[src/rtl/face_pkg.sv]
// Purpose : shared types and face bitmaps for the end-of-game matrix display.
// Latency : n/a (constants, types and a pure lookup function only).
// Backpr. : n/a (no flow control; consumers index the tables combinationally).
package face_pkg;

    localparam int FACE_W = 8;

    typedef enum logic [1:0] {
        IDLE,
        SHOW_WIN,
        SHOW_LOSE,
        DONE
    } state_t;

    typedef enum logic {
        SEL_SMILE,
        SEL_FROWN
    } face_sel_t;

    // Index = row, bit 0 = leftmost column.
    localparam logic [FACE_W-1:0] FACE_SMILE [FACE_W] = '{
        8'h00, 8'h66, 8'h66, 8'h66, 8'h00, 8'h42, 8'h24, 8'h18
    };

    localparam logic [FACE_W-1:0] FACE_FROWN [FACE_W] = '{
        8'h00, 8'h66, 8'h66, 8'h66, 8'h00, 8'h18, 8'h24, 8'h42
    };

    function automatic logic [FACE_W-1:0] face_row(face_sel_t sel, logic [2:0] row);
        return (sel == SEL_FROWN) ? FACE_FROWN[row] : FACE_SMILE[row];
    endfunction

endpackage

[src/rtl/face_matrix_display_if.sv]
// Purpose : bundles game-FSM triggers and matrix/buzzer outputs of the face display.
// Latency : n/a (wires only).
// Backpr. : none; triggers are level/pulse inputs, outputs are free-running.
// Ports   : success/fail (game -> display), hang/gre/beep/repeat_rst/busy (display -> board).
interface face_matrix_display_if #(
    parameter int ROWS = 8,
    parameter int COLS = 8
);
    logic            success;
    logic            fail;
    logic [ROWS-1:0] hang;
    logic [COLS-1:0] gre;
    logic            beep;
    logic            repeat_rst;
    logic            busy;

    // Game-control side.
    modport master (
        output success, fail,
        input  hang, gre, beep, repeat_rst, busy
    );

    // Display side.
    modport slave (
        input  success, fail,
        output hang, gre, beep, repeat_rst, busy
    );
endinterface

[src/rtl/face_rom.sv]
// Purpose : combinational face bitmap lookup, zero-padded past the 8x8 art.
// Latency : 0 cycles (pure combinational).
// Backpr. : none.
// Ports   : face_sel, row_idx in; row_dat (COLS bits, bit 0 = leftmost column) out.
module face_rom
    import face_pkg::*;
#(
    parameter int ROWS = 8,
    parameter int COLS = 8,
    localparam int RW  = $clog2(ROWS)
) (
    input  face_sel_t         face_sel,
    input  logic [RW-1:0]     row_idx,
    output logic [COLS-1:0]   row_dat
);

    always_comb begin
        row_dat = '0;
        // Extra bit on the compare so RW=3 does not truncate FACE_W to zero.
        if ({1'b0, row_idx} < (RW+1)'(FACE_W)) begin
            row_dat[FACE_W-1:0] = face_row(face_sel, row_idx[2:0]);
        end
    end

endmodule

[src/rtl/face_matrix_display.sv]
// Purpose : scans a smile/frown face on the LED matrix, beeps, then requests a restart.
// Latency : outputs registered; first face row appears the cycle after the trigger is sampled.
// Backpr. : none; triggers ignored outside IDLE, DONE holds until rst_n.
// Ports   : clk, rst_n (sync, active-low), bus (slave: success/fail in; hang/gre/beep/repeat_rst/busy out).
module face_matrix_display
    import face_pkg::*;
#(
    parameter int ROWS        = 8,
    parameter int COLS        = 8,
    parameter int SCAN_DIV    = 1,
    parameter int BEEP_HALF   = 11,
    parameter int LOSE_MULT   = 4,
    parameter int HOLD_CYCLES = 501
) (
    input  logic                 clk,
    input  logic                 rst_n,
    face_matrix_display_if.slave bus
);

    localparam int RW      = $clog2(ROWS);
    localparam int DIV_W   = (SCAN_DIV > 1) ? $clog2(SCAN_DIV) : 1;
    localparam int BEEP_W  = (BEEP_HALF * LOSE_MULT > 1) ? $clog2(BEEP_HALF * LOSE_MULT) : 1;
    localparam int HOLD_W  = $clog2(HOLD_CYCLES);

    state_t              state_q, state_d;
    face_sel_t           face_q, face_d;
    logic [RW-1:0]       row_q, row_d;
    logic [DIV_W-1:0]    div_q, div_d;
    logic [BEEP_W-1:0]   beep_cnt_q, beep_cnt_d;
    logic [HOLD_W-1:0]   hold_q, hold_d;
    logic                beep_q, beep_d;
    logic                repeat_q, repeat_d;
    logic                busy_d;
    logic [ROWS-1:0]     hang_q, hang_d;
    logic [COLS-1:0]     gre_q, gre_d;
    logic [COLS-1:0]     rom_dat;
    logic [BEEP_W-1:0]   beep_term;

    // ROM is addressed with next-state face/row so gre lines up with hang after the register.
    face_rom #(.ROWS(ROWS), .COLS(COLS)) u_rom (
        .face_sel (face_d),
        .row_idx  (row_d),
        .row_dat  (rom_dat)
    );

    assign beep_term = (state_q == SHOW_WIN) ? BEEP_W'(BEEP_HALF - 1)
                                             : BEEP_W'(BEEP_HALF * LOSE_MULT - 1);

    always_comb begin
        state_d    = state_q;
        face_d     = face_q;
        row_d      = row_q;
        div_d      = div_q;
        beep_cnt_d = beep_cnt_q;
        hold_d     = hold_q;
        beep_d     = beep_q;
        repeat_d   = repeat_q;

        // Row scan keeps running in DONE so the face stays visible.
        if (state_q != IDLE) begin
            if (div_q == DIV_W'(SCAN_DIV - 1)) begin
                div_d = '0;
                row_d = (row_q == RW'(ROWS - 1)) ? '0 : row_q + 1'b1;
            end else begin
                div_d = div_q + 1'b1;
            end
        end

        case (state_q)
            IDLE: begin
                row_d      = '0;
                div_d      = '0;
                beep_cnt_d = '0;
                hold_d     = '0;
                beep_d     = 1'b0;
                repeat_d   = 1'b0;
                if (bus.success) begin
                    state_d = SHOW_WIN;
                    face_d  = SEL_SMILE;
                end else if (bus.fail) begin
                    state_d = SHOW_LOSE;
                    face_d  = SEL_FROWN;
                end
            end
            SHOW_WIN, SHOW_LOSE: begin
                if (beep_cnt_q == beep_term) begin
                    beep_cnt_d = '0;
                    beep_d     = ~beep_q;
                end else begin
                    beep_cnt_d = beep_cnt_q + 1'b1;
                end
                if (hold_q == HOLD_W'(HOLD_CYCLES - 1)) begin
                    state_d  = DONE;
                    beep_d   = 1'b0;
                    repeat_d = 1'b1;
                end else begin
                    hold_d = hold_q + 1'b1;
                end
            end
            DONE: begin
                beep_d   = 1'b0;
                repeat_d = 1'b1;
            end
            default: state_d = IDLE;
        endcase

        busy_d = (state_d != IDLE);
        hang_d = busy_d ? ~(ROWS'(1) << row_d) : '1;
        gre_d  = busy_d ? rom_dat : '0;
    end

    always_ff @(posedge clk) begin
        if (!rst_n) begin
            state_q    <= IDLE;
            face_q     <= SEL_SMILE;
            row_q      <= '0;
            div_q      <= '0;
            beep_cnt_q <= '0;
            hold_q     <= '0;
            beep_q     <= 1'b0;
            repeat_q   <= 1'b0;
            hang_q     <= '1;
            gre_q      <= '0;
            bus.busy   <= 1'b0;
        end else begin
            state_q    <= state_d;
            face_q     <= face_d;
            row_q      <= row_d;
            div_q      <= div_d;
            beep_cnt_q <= beep_cnt_d;
            hold_q     <= hold_d;
            beep_q     <= beep_d;
            repeat_q   <= repeat_d;
            hang_q     <= hang_d;
            gre_q      <= gre_d;
            bus.busy   <= busy_d;
        end
    end

    assign bus.hang       = hang_q;
    assign bus.gre        = gre_q;
    assign bus.beep       = beep_q;
    assign bus.repeat_rst = repeat_q;

endmodule

[src/flat_wrapper.sv]
// flat-port wrapper written by rule: the top's interface ports become plain ports
module face_matrix_display_flat import face_pkg::*;
#(
    parameter int ROWS        = 8,
    parameter int COLS        = 8,
    parameter int SCAN_DIV    = 1,
    parameter int BEEP_HALF   = 11,
    parameter int LOSE_MULT   = 4,
    parameter int HOLD_CYCLES = 501
)
  (clk, rst_n, bus_success, bus_fail, bus_hang, bus_gre, bus_beep, bus_repeat_rst, bus_busy);
  face_matrix_display_if #(.ROWS(ROWS), .COLS(COLS)) bus_i ();
  input  logic clk;
  input  logic rst_n;
  input wire logic [$bits(bus_i.success)-1:0] bus_success;
  input wire logic [$bits(bus_i.fail)-1:0] bus_fail;
  output wire logic [$bits(bus_i.hang)-1:0] bus_hang;
  output wire logic [$bits(bus_i.gre)-1:0] bus_gre;
  output wire logic [$bits(bus_i.beep)-1:0] bus_beep;
  output wire logic [$bits(bus_i.repeat_rst)-1:0] bus_repeat_rst;
  output wire logic [$bits(bus_i.busy)-1:0] bus_busy;
  assign bus_i.success = bus_success;
  assign bus_i.fail = bus_fail;
  assign bus_hang = bus_i.hang;
  assign bus_gre = bus_i.gre;
  assign bus_beep = bus_i.beep;
  assign bus_repeat_rst = bus_i.repeat_rst;
  assign bus_busy = bus_i.busy;
  face_matrix_display #(.ROWS(ROWS), .COLS(COLS), .SCAN_DIV(SCAN_DIV), .BEEP_HALF(BEEP_HALF), .LOSE_MULT(LOSE_MULT), .HOLD_CYCLES(HOLD_CYCLES)) u_core (.clk(clk), .rst_n(rst_n), .bus(bus_i));
endmodule
[config.mk]
export PLATFORM = asap7
export DESIGN_NAME = face_matrix_display_flat
export DESIGN_NICKNAME = d
export VERILOG_FILES = /design/src/rtl/face_pkg.sv /design/src/rtl/face_matrix_display_if.sv /design/src/rtl/face_rom.sv /design/src/rtl/face_matrix_display.sv /design/src/flat_wrapper.sv
export SDC_FILE = /design/constraint.sdc
export NUM_CORES = 1
export LEC_CHECK = 0
export ABC_AREA = 1
export BUFFER_PORTS_ARGS = -buffer_cell BUFx2_ASAP7_75t_R
export CORE_MARGIN = 1.5
export CORE_UTILIZATION = 54
export CORNER = BC
export CTS_BUF_LIST = BUFx4_ASAP7_75t_R
export CTS_CLUSTER_SIZE = 10
export DETAILED_ROUTE_END_ITERATION = 8
export PLACE_DENSITY = 0.77
export SKIP_LAST_GASP = 1
export SYNTH_ARGS = -nofsm -noshare
export SYNTH_HDL_FRONTEND = slang
export SYNTH_SLANG_ARGS = --single-unit
[constraint.sdc]
# times in ps, capacitances in fF
create_clock -name clk -period 150 [get_ports clk]
set_input_delay 7.5 -clock clk [delete_from_list [all_inputs] [get_ports clk]]
set_output_delay 7.5 -clock clk [all_outputs]
set_load 0.5 [all_outputs]
==> flow_summary.ini, run 1 <==
[synth]
synth_xor_area_share_pct = 3.052
yosysTopAreaCell = DFFHQNx1
ys_types = 29
yosys.area_share.adder_pct = 0
synth_compound_area_share_pct = 18.15
yosysSeqAreaShare_pct = 38.85
syn_inst = 217
synth-simple-area-share_pct = 29.36
yosys_warnings = 1
synth_top_area_share_pct = 38.85
synthTopCellsByArea = DFFHQNx1 39%, NAND2x1 8.3%, NOR2x1 8.3%
syn_area_um2 = 26.27
synth_comb_area_leader = simple AND/OR/NAND/NOR gates
syn_avg_cell_area_um2 = 0.1211
ys_ff_latch = 35

[setup_path]
r2r_cells = 5
cp_data_required_time_ps = 184
critPathCapture = u_core.bus.gre[4]
rrSetupSlack_ps = -5
cp_max_fo = 5
crit-reg2reg-launch = u_core.state_q[0]
slowest_delay_ps = 55
cp-end-kind = register
cp_cell_sequence = AND2x4 -> INVx4 -> AND4x1 -> AND2x2 -> OA21x2
crit_type = reg2reg
worst-path-stages = 5
crit_family = simple AND/OR/NAND/NOR gates
r2r-end = u_core.bus.gre[4]
start_kind = register
critPathLaunch = u_core.state_q[0]
slowest_stage = DFFHQNx2
cp.buffers_inverters = 1
critical_path_arrival_ps = 189

[global_routing]
grt_pass1_wl_um = 721
track_usage_pct = 5.604
grt_max_degree = 11
grt_pass1_vias = 1716
grt-ovfl-total = 0

[placed_design]
hpwlAfterDp_um = 353.1
place_ws_ps = -8.676
portBuffers = 20
numPlacedInstances = 314
place_congestion = 0.5164

[clock_tree]
clock_latency_ps = 41
cts_max_path_buffers = 2
clk_pin_slew_worst_paths_ps = 16
cts_buffers = 5
htreeDepth = 2
cts_sinks = 35
cts_tree = built
cts-root-buf = BUFx4

[sta]
setup_viol = 14
hold_slack_ps = 3.456
final.period_utilization_pct = 103.2
final.setup.worst_slack_ps = -4.775
post-route-min-period_ps = 154.8
rsz0062_at_grt = true
hold_viol_final = 0
worst_slew_pin_slew_ps = 40.29
fin_skew_ps = 2.408
slew_violations = 0
relSlewSlack_pct = 87.41
fmaxAchievable_mhz = 6461

[layout]
layout-drive-gt1-share_pct = 39.57
num-nets-final = 282
final.fill_count = 258
instances_no_fill = 328
diodes = 0
syn_to_final_growth_pct = 27.69
layout_common_cells = 36 x INVx1, 34 x DFFHQNx1, 30 x BUFx3, 24 x NOR2x1, 23 x BUFx2
final_common_cell = INVx1

[power_and_ir_drop]
p_sw_mw = 0.1996
switching_share_pct = 27.18
p_leak_nw = 22.77
internal_power_mw = 0.5348
vdd_drop_max_uv = 5284
pwr-share-clk_pct = 29.2
total_power_mw = 0.7345
combPwrFrac_pct = 19.2
pwr-share-seq_pct = 51.6
power_density_nw_per_um2 = 21890

[die]
io_pins = 23
die_area_um2 = 99.50
die_width_um = 9.975
fp.dieH_um = 9.975
initial_utilization_pct = 56.31
rows = 25
core_um2 = 46.66

[routing]
drt-m2-wl_um = 181
first_iter_violations = 18
wire_per_inst_um = 1.323
m4_length_um = 23
wl_m3_um = 209
first_pass_iters = 2
routed-via-count = 1822
drc = 0
routed_wirelength_um = 434
antenna_left = 0
vias_per_cell = 5.555
highest-signal-layer = M5

[run_status]
outcome = finished, violations left
violations = setup timing

[run]
max-cap-violations = 0

[hold_path]
hold_class = in2reg
[cell usage after synthesis]
cell      number
OAI21x1        7
AOI21x1       14
INVx5          1
AND3x1         4
NAND2x1       25
TIELOx1        1
XNOR2x2        1
INVx1         39
XOR2x2         4
OA21x2         5
NAND2x2        2
AND2x2         7
INVx2          3
OA211x2        3
NOR2x2         3
AND4x1         2
OR3x1          2
AO21x1        11
NAND3x1        2
NOR2x1        25
AND2x4         1
AOI22x1        1
BUFx6f         1
BUFx2          6
OR4x1          7
DFFHQNx1      35
AOI211x1       2
OR2x2          1
INVx4          2
[kinds of logic (layout without fill, tap and decap cells)]
| group | Yosys count | in the layout |
|---|---|---|
| AOI/OAI and AO/OA | 43 | 43 |
| xor gates and xnor gates | 5 | 5 |
| buffers and inverters | 52 | 112 |
| DFF | 35 | 35 |
| other | 1 | 2 |
| and+or+nand+nor | 81 | 81 |
[area by class of cell]
cell class / instances / area (um2) / share of cell area (%)
timing repair buffer: 60 / 5.322 / 15.86
tap: 50 / 1.458 / 4.346
inverter: 45 / 2.231 / 6.649
clock inverter: 1 / 0.07290 / 0.2173
clock buffer: 6 / 0.6124 / 1.825
tie: 2 / 0.08748 / 0.2608
multi-input combinational: 129 / 13.54 / 40.37
sequential: 35 / 10.22 / 30.47
[flip-flops by register name, summed over array words and instances (netlist names), 2 cells and up]
name               count
u_core.beep_cnt_q      6
u_core.bus.gre         3
u_core.state_q         2
u_core.hold_q          9
u_core.row_q           3
u_core.bus.hang        8
[worst register-to-register path: cells and delay by family (launching register included)]
kind | cells | stage delay (ps)
AO/OA/AOI/OAI | 1 | 14
buffers and inverters | 1 | 10
flip-flops | 1 | 55
AND/OR/NAND/NOR | 3 | 69
[stage by stage]
step	instance area [um2]	TNS, ps	util (%)
5_1_grt	33.55	-113.2	71.91
2_1_floorplan	26.42	-114.9	-
3_3_place_gp	31.93	-72.43	68.44
4_1_cts	33.01	-28.16	70.75
6_report	33.55	-32.60	71.91
3_5_place_dp	31.93	-103.0	68.44
[what timing repair did]
item | 4_1_cts | 5_1_grt
gates resized for setup | 0 | 9
setup buffers | 2 | 2
pin swaps | 5 | 11
cloned | 0 | 0
endpoints found under the setup margin | 17 | 22
hold buffers | 3 | 0
hold endpoints to repair | 8 | 0
[routing by layer]
layer  GRT usage [%]  vias to the layer above
M1                 -                      791
M2             12.40                      959
M3             11.01                       53
M4             1.755                       19
M5             2.029                        0
M6                 0                        0
M7                 0                        -
[how the worst min path moves through the flow]
stage | startpoint | to | cells after the start
2_1_floorplan | bus_fail | u_core.state_q[1] | 3
3_3_place_gp | rst_n | u_core.face_q | 2
3_5_place_dp | rst_n | u_core.face_q | 2
4_1_cts | rst_n | u_core.beep_cnt_q[1] | 4
5_1_grt | rst_n | u_core.beep_cnt_q[2] | 4
6_report | rst_n | u_core.beep_cnt_q[2] | 4
[power groups by stage]
stage	clock, mW	combinational [mW]	sequential (mW)
final	0.215	0.141	0.379
after global routing	0.227	0.147	0.379
after CTS	0.216	0.136	0.379
after detailed placement	0	0.133	0.392
after global placement	0	0.133	0.391
after floorplan	0	0.0928	0.391
No activity file was read; power rests on OpenSTA's default activity.
==> run 2, diff against run 1 <==
--- a/config.mk
+++ b/config.mk
@@ -7,11 +7,13 @@
 export LEC_CHECK = 0
 export ABC_AREA = 1
 export BUFFER_PORTS_ARGS = -buffer_cell BUFx2_ASAP7_75t_R
+export CELL_PAD_IN_SITES_DETAIL_PLACEMENT = 0
+export CELL_PAD_IN_SITES_GLOBAL_PLACEMENT = 2
 export CORE_MARGIN = 1.5
-export CORE_UTILIZATION = 54
+export CORE_UTILIZATION = 35
 export CORNER = BC
 export CTS_BUF_LIST = BUFx4_ASAP7_75t_R
-export CTS_CLUSTER_SIZE = 10
+export CTS_CLUSTER_SIZE = 25
 export DETAILED_ROUTE_END_ITERATION = 8
 export PLACE_DENSITY = 0.77
 export SKIP_LAST_GASP = 1
==> run 2 against run 1 <==
Against the previous run:
- the flow still finishes with violations (setup timing)
- non-clock buffer count grew 4
- wire length up 3.7%
- die area up 37%
- sequential power is essentially flat
- first-iteration DRC count up 44%
- clock power rose by 3%
- combinational power hardly changed
- flip-flop and latch count unchanged
==> flow_summary.ini, run 2 (synthesis gave the netlist of run 1 again) <==
[power_and_ir_drop]
vdd_drop_max_uv = 4758
total_power_mw = 0.7447
power_density_nw_per_um2 = 21720
p_leak_nw = 23.15

[sta]
final.period_utilization_pct = 104.6
rsz0062_at_grt = true
slew_violations = 0
post-route-min-period_ps = 156.9
worst_slew_pin_slew_ps = 43.66
fmaxAchievable_mhz = 6375
hold_viol_final = 0
relSlewSlack_pct = 86.36
setup_viol = 14
fin_skew_ps = 2.162
final.setup.worst_slack_ps = -6.858

[clock_tree]
cts_sinks = 35
cts-root-buf = BUFx4
clk_pin_slew_worst_paths_ps = 17
cts_tree = built
clock_latency_ps = 42
cts_max_path_buffers = 2
cts_buffers = 5
htreeDepth = 2

[routing]
routed-via-count = 1802
drc = 0
wire_per_inst_um = 1.304
first_pass_iters = 4
first_iter_violations = 26
routed_wirelength_um = 450
vias_per_cell = 5.223
antenna_left = 0

[die]
die_area_um2 = 136.0
initial_utilization_pct = 36.33
rows = 31
core_um2 = 72.32
io_pins = 23
fp.dieH_um = 11.66
die_width_um = 11.66

[placed_design]
place_congestion = 0.5303
numPlacedInstances = 325
hpwlAfterDp_um = 365.2
portBuffers = 20
place_ws_ps = -11.25
dpl_cell_area_um2 = 32.19

[hold_path]
min_delay_path_depth = 5
hold_class = in2reg
min-delay-start = bus_success
whs_endpoint = u_core.state_q[1]

[layout]
num-nets-final = 286
fin_util_pct = 47.42
design_area_um2 = 34.29
layout_common_cells = 36 x INVx1, 34 x BUFx3, 33 x DFFHQNx1, 24 x BUFx2, 23 x NAND2x1
layout-drive-gt1-share_pct = 40.99
instances_no_fill = 345
syn_to_final_growth_pct = 30.52
largest_reg_flops = 9
top_register = u_core.hold_q
final_common_cell = INVx1
diodes = 0

[setup_path]
cp_max_fo = 5
r2r_cells = 5
start_kind = register
cp_cell_sequence = AND2x4 -> INVx4 -> AND4x1 -> AND2x2 -> OA21x2
slowest_stage = DFFHQNx2
crit-reg2reg-launch = u_core.state_q[0]
cp.buffers_inverters = 1
r2r-end = u_core.bus.gre[4]
crit_family = simple AND/OR/NAND/NOR gates
crit_type = reg2reg
cp_data_required_time_ps = 185
rrSetupSlack_ps = -7
cp-end-kind = register
slowest_delay_ps = 57
critical_path_arrival_ps = 192

[global_routing]
track_usage_pct = 4.314
grt_max_degree = 13
grt_pass1_vias = 1754
grt_pass1_wl_um = 767
grt-ovfl-total = 0

[run_status]
violations = setup timing
outcome = finished, violations left

[run]
max-cap-violations = 0
==> run 2: cell count changes in the layout (fill, tap and decap cells not counted), sizes merged <==
cell / previous run / this run
INV: 46 / 48
BUF: 66 / 69
==> run 2: where the power goes <==
part	internal, mW	leakage (nW)	switching (mW)
sequential	0.367	5.51	0.0111
clock	0.0911	0.544	0.131
combinational	0.0692	17.1	0.0745
total	0.528	23.1	0.217
==> run 2: timing repair <==
action,CTS,global route
setup buffers,6,4
endpoints found under the hold margin,9,0
setup endpoints to repair,18,23
resized for setup,3,6
hold buffers,4,0
pin swaps,6,10
==> run 2: layout make-up <==
cell class | instances | area, um2
Timing Repair Buffer | 64 | 5.599
Multi-Input combinational cell | 129 | 13.59
Sequential cell | 35 | 10.24
Inverter | 45 | 2.231
Fill cell | 408 | 38.02
Tap cell | 62 | 1.808
Clock buffer | 5 | 0.5103
Clock inverter | 3 | 0.2333
Tie cell | 2 | 0.08748
==> run 2: worst reg2reg max path: cells and delay by family (launching register included) <==
kind,cells,stage delay (ps)
DFF,1,57
buffers and inverters,1,9
and+or+nand+nor,3,70
AOI/OAI and AO/OA,1,14
==> run 2: how the worst max path moves through the flow <==
stage                     cells after the start                    to         startpoint  slack [ps]
after floorplan                               7      u_core.hold_q[5]   u_core.hold_q[3]         -17
after global placement                        8      u_core.hold_q[7]   u_core.hold_q[2]         -12
after detailed placement                      7      u_core.hold_q[6]   u_core.hold_q[0]         -11
after CTS                                     7  u_core.beep_cnt_q[5]  u_core.state_q[1]          -4
after global routing                          6  u_core.beep_cnt_q[5]  u_core.state_q[0]         -10
final                                         5     u_core.bus.gre[4]  u_core.state_q[0]          -7
==> run 2: stage by stage <==
step | hold slack [ps] | setup TNS (ps)
after global placement | 33.55 | -124.5
after detailed placement | 33.31 | -128.0
after global routing | 4.929 | -117.1
final | 4.402 | -35.47
after CTS | 4.145 | -36.77
after floorplan | 25.81 | -114.9
==> run 2: layer usage <==
layer | up-vias | part of all wire [%] | track usage, % | wire [um]
M6 | 0 | 0 | 0 | 0
M4 | 16 | 6.2 | 1.616 | 28
M2 | 935 | 43 | 9.589 | 192
M5 | 0 | 2.9 | 1.243 | 13
M7 | - | 0 | 0 | 0
M3 | 51 | 48 | 8.503 | 216
M1 | 800 | - | - | -
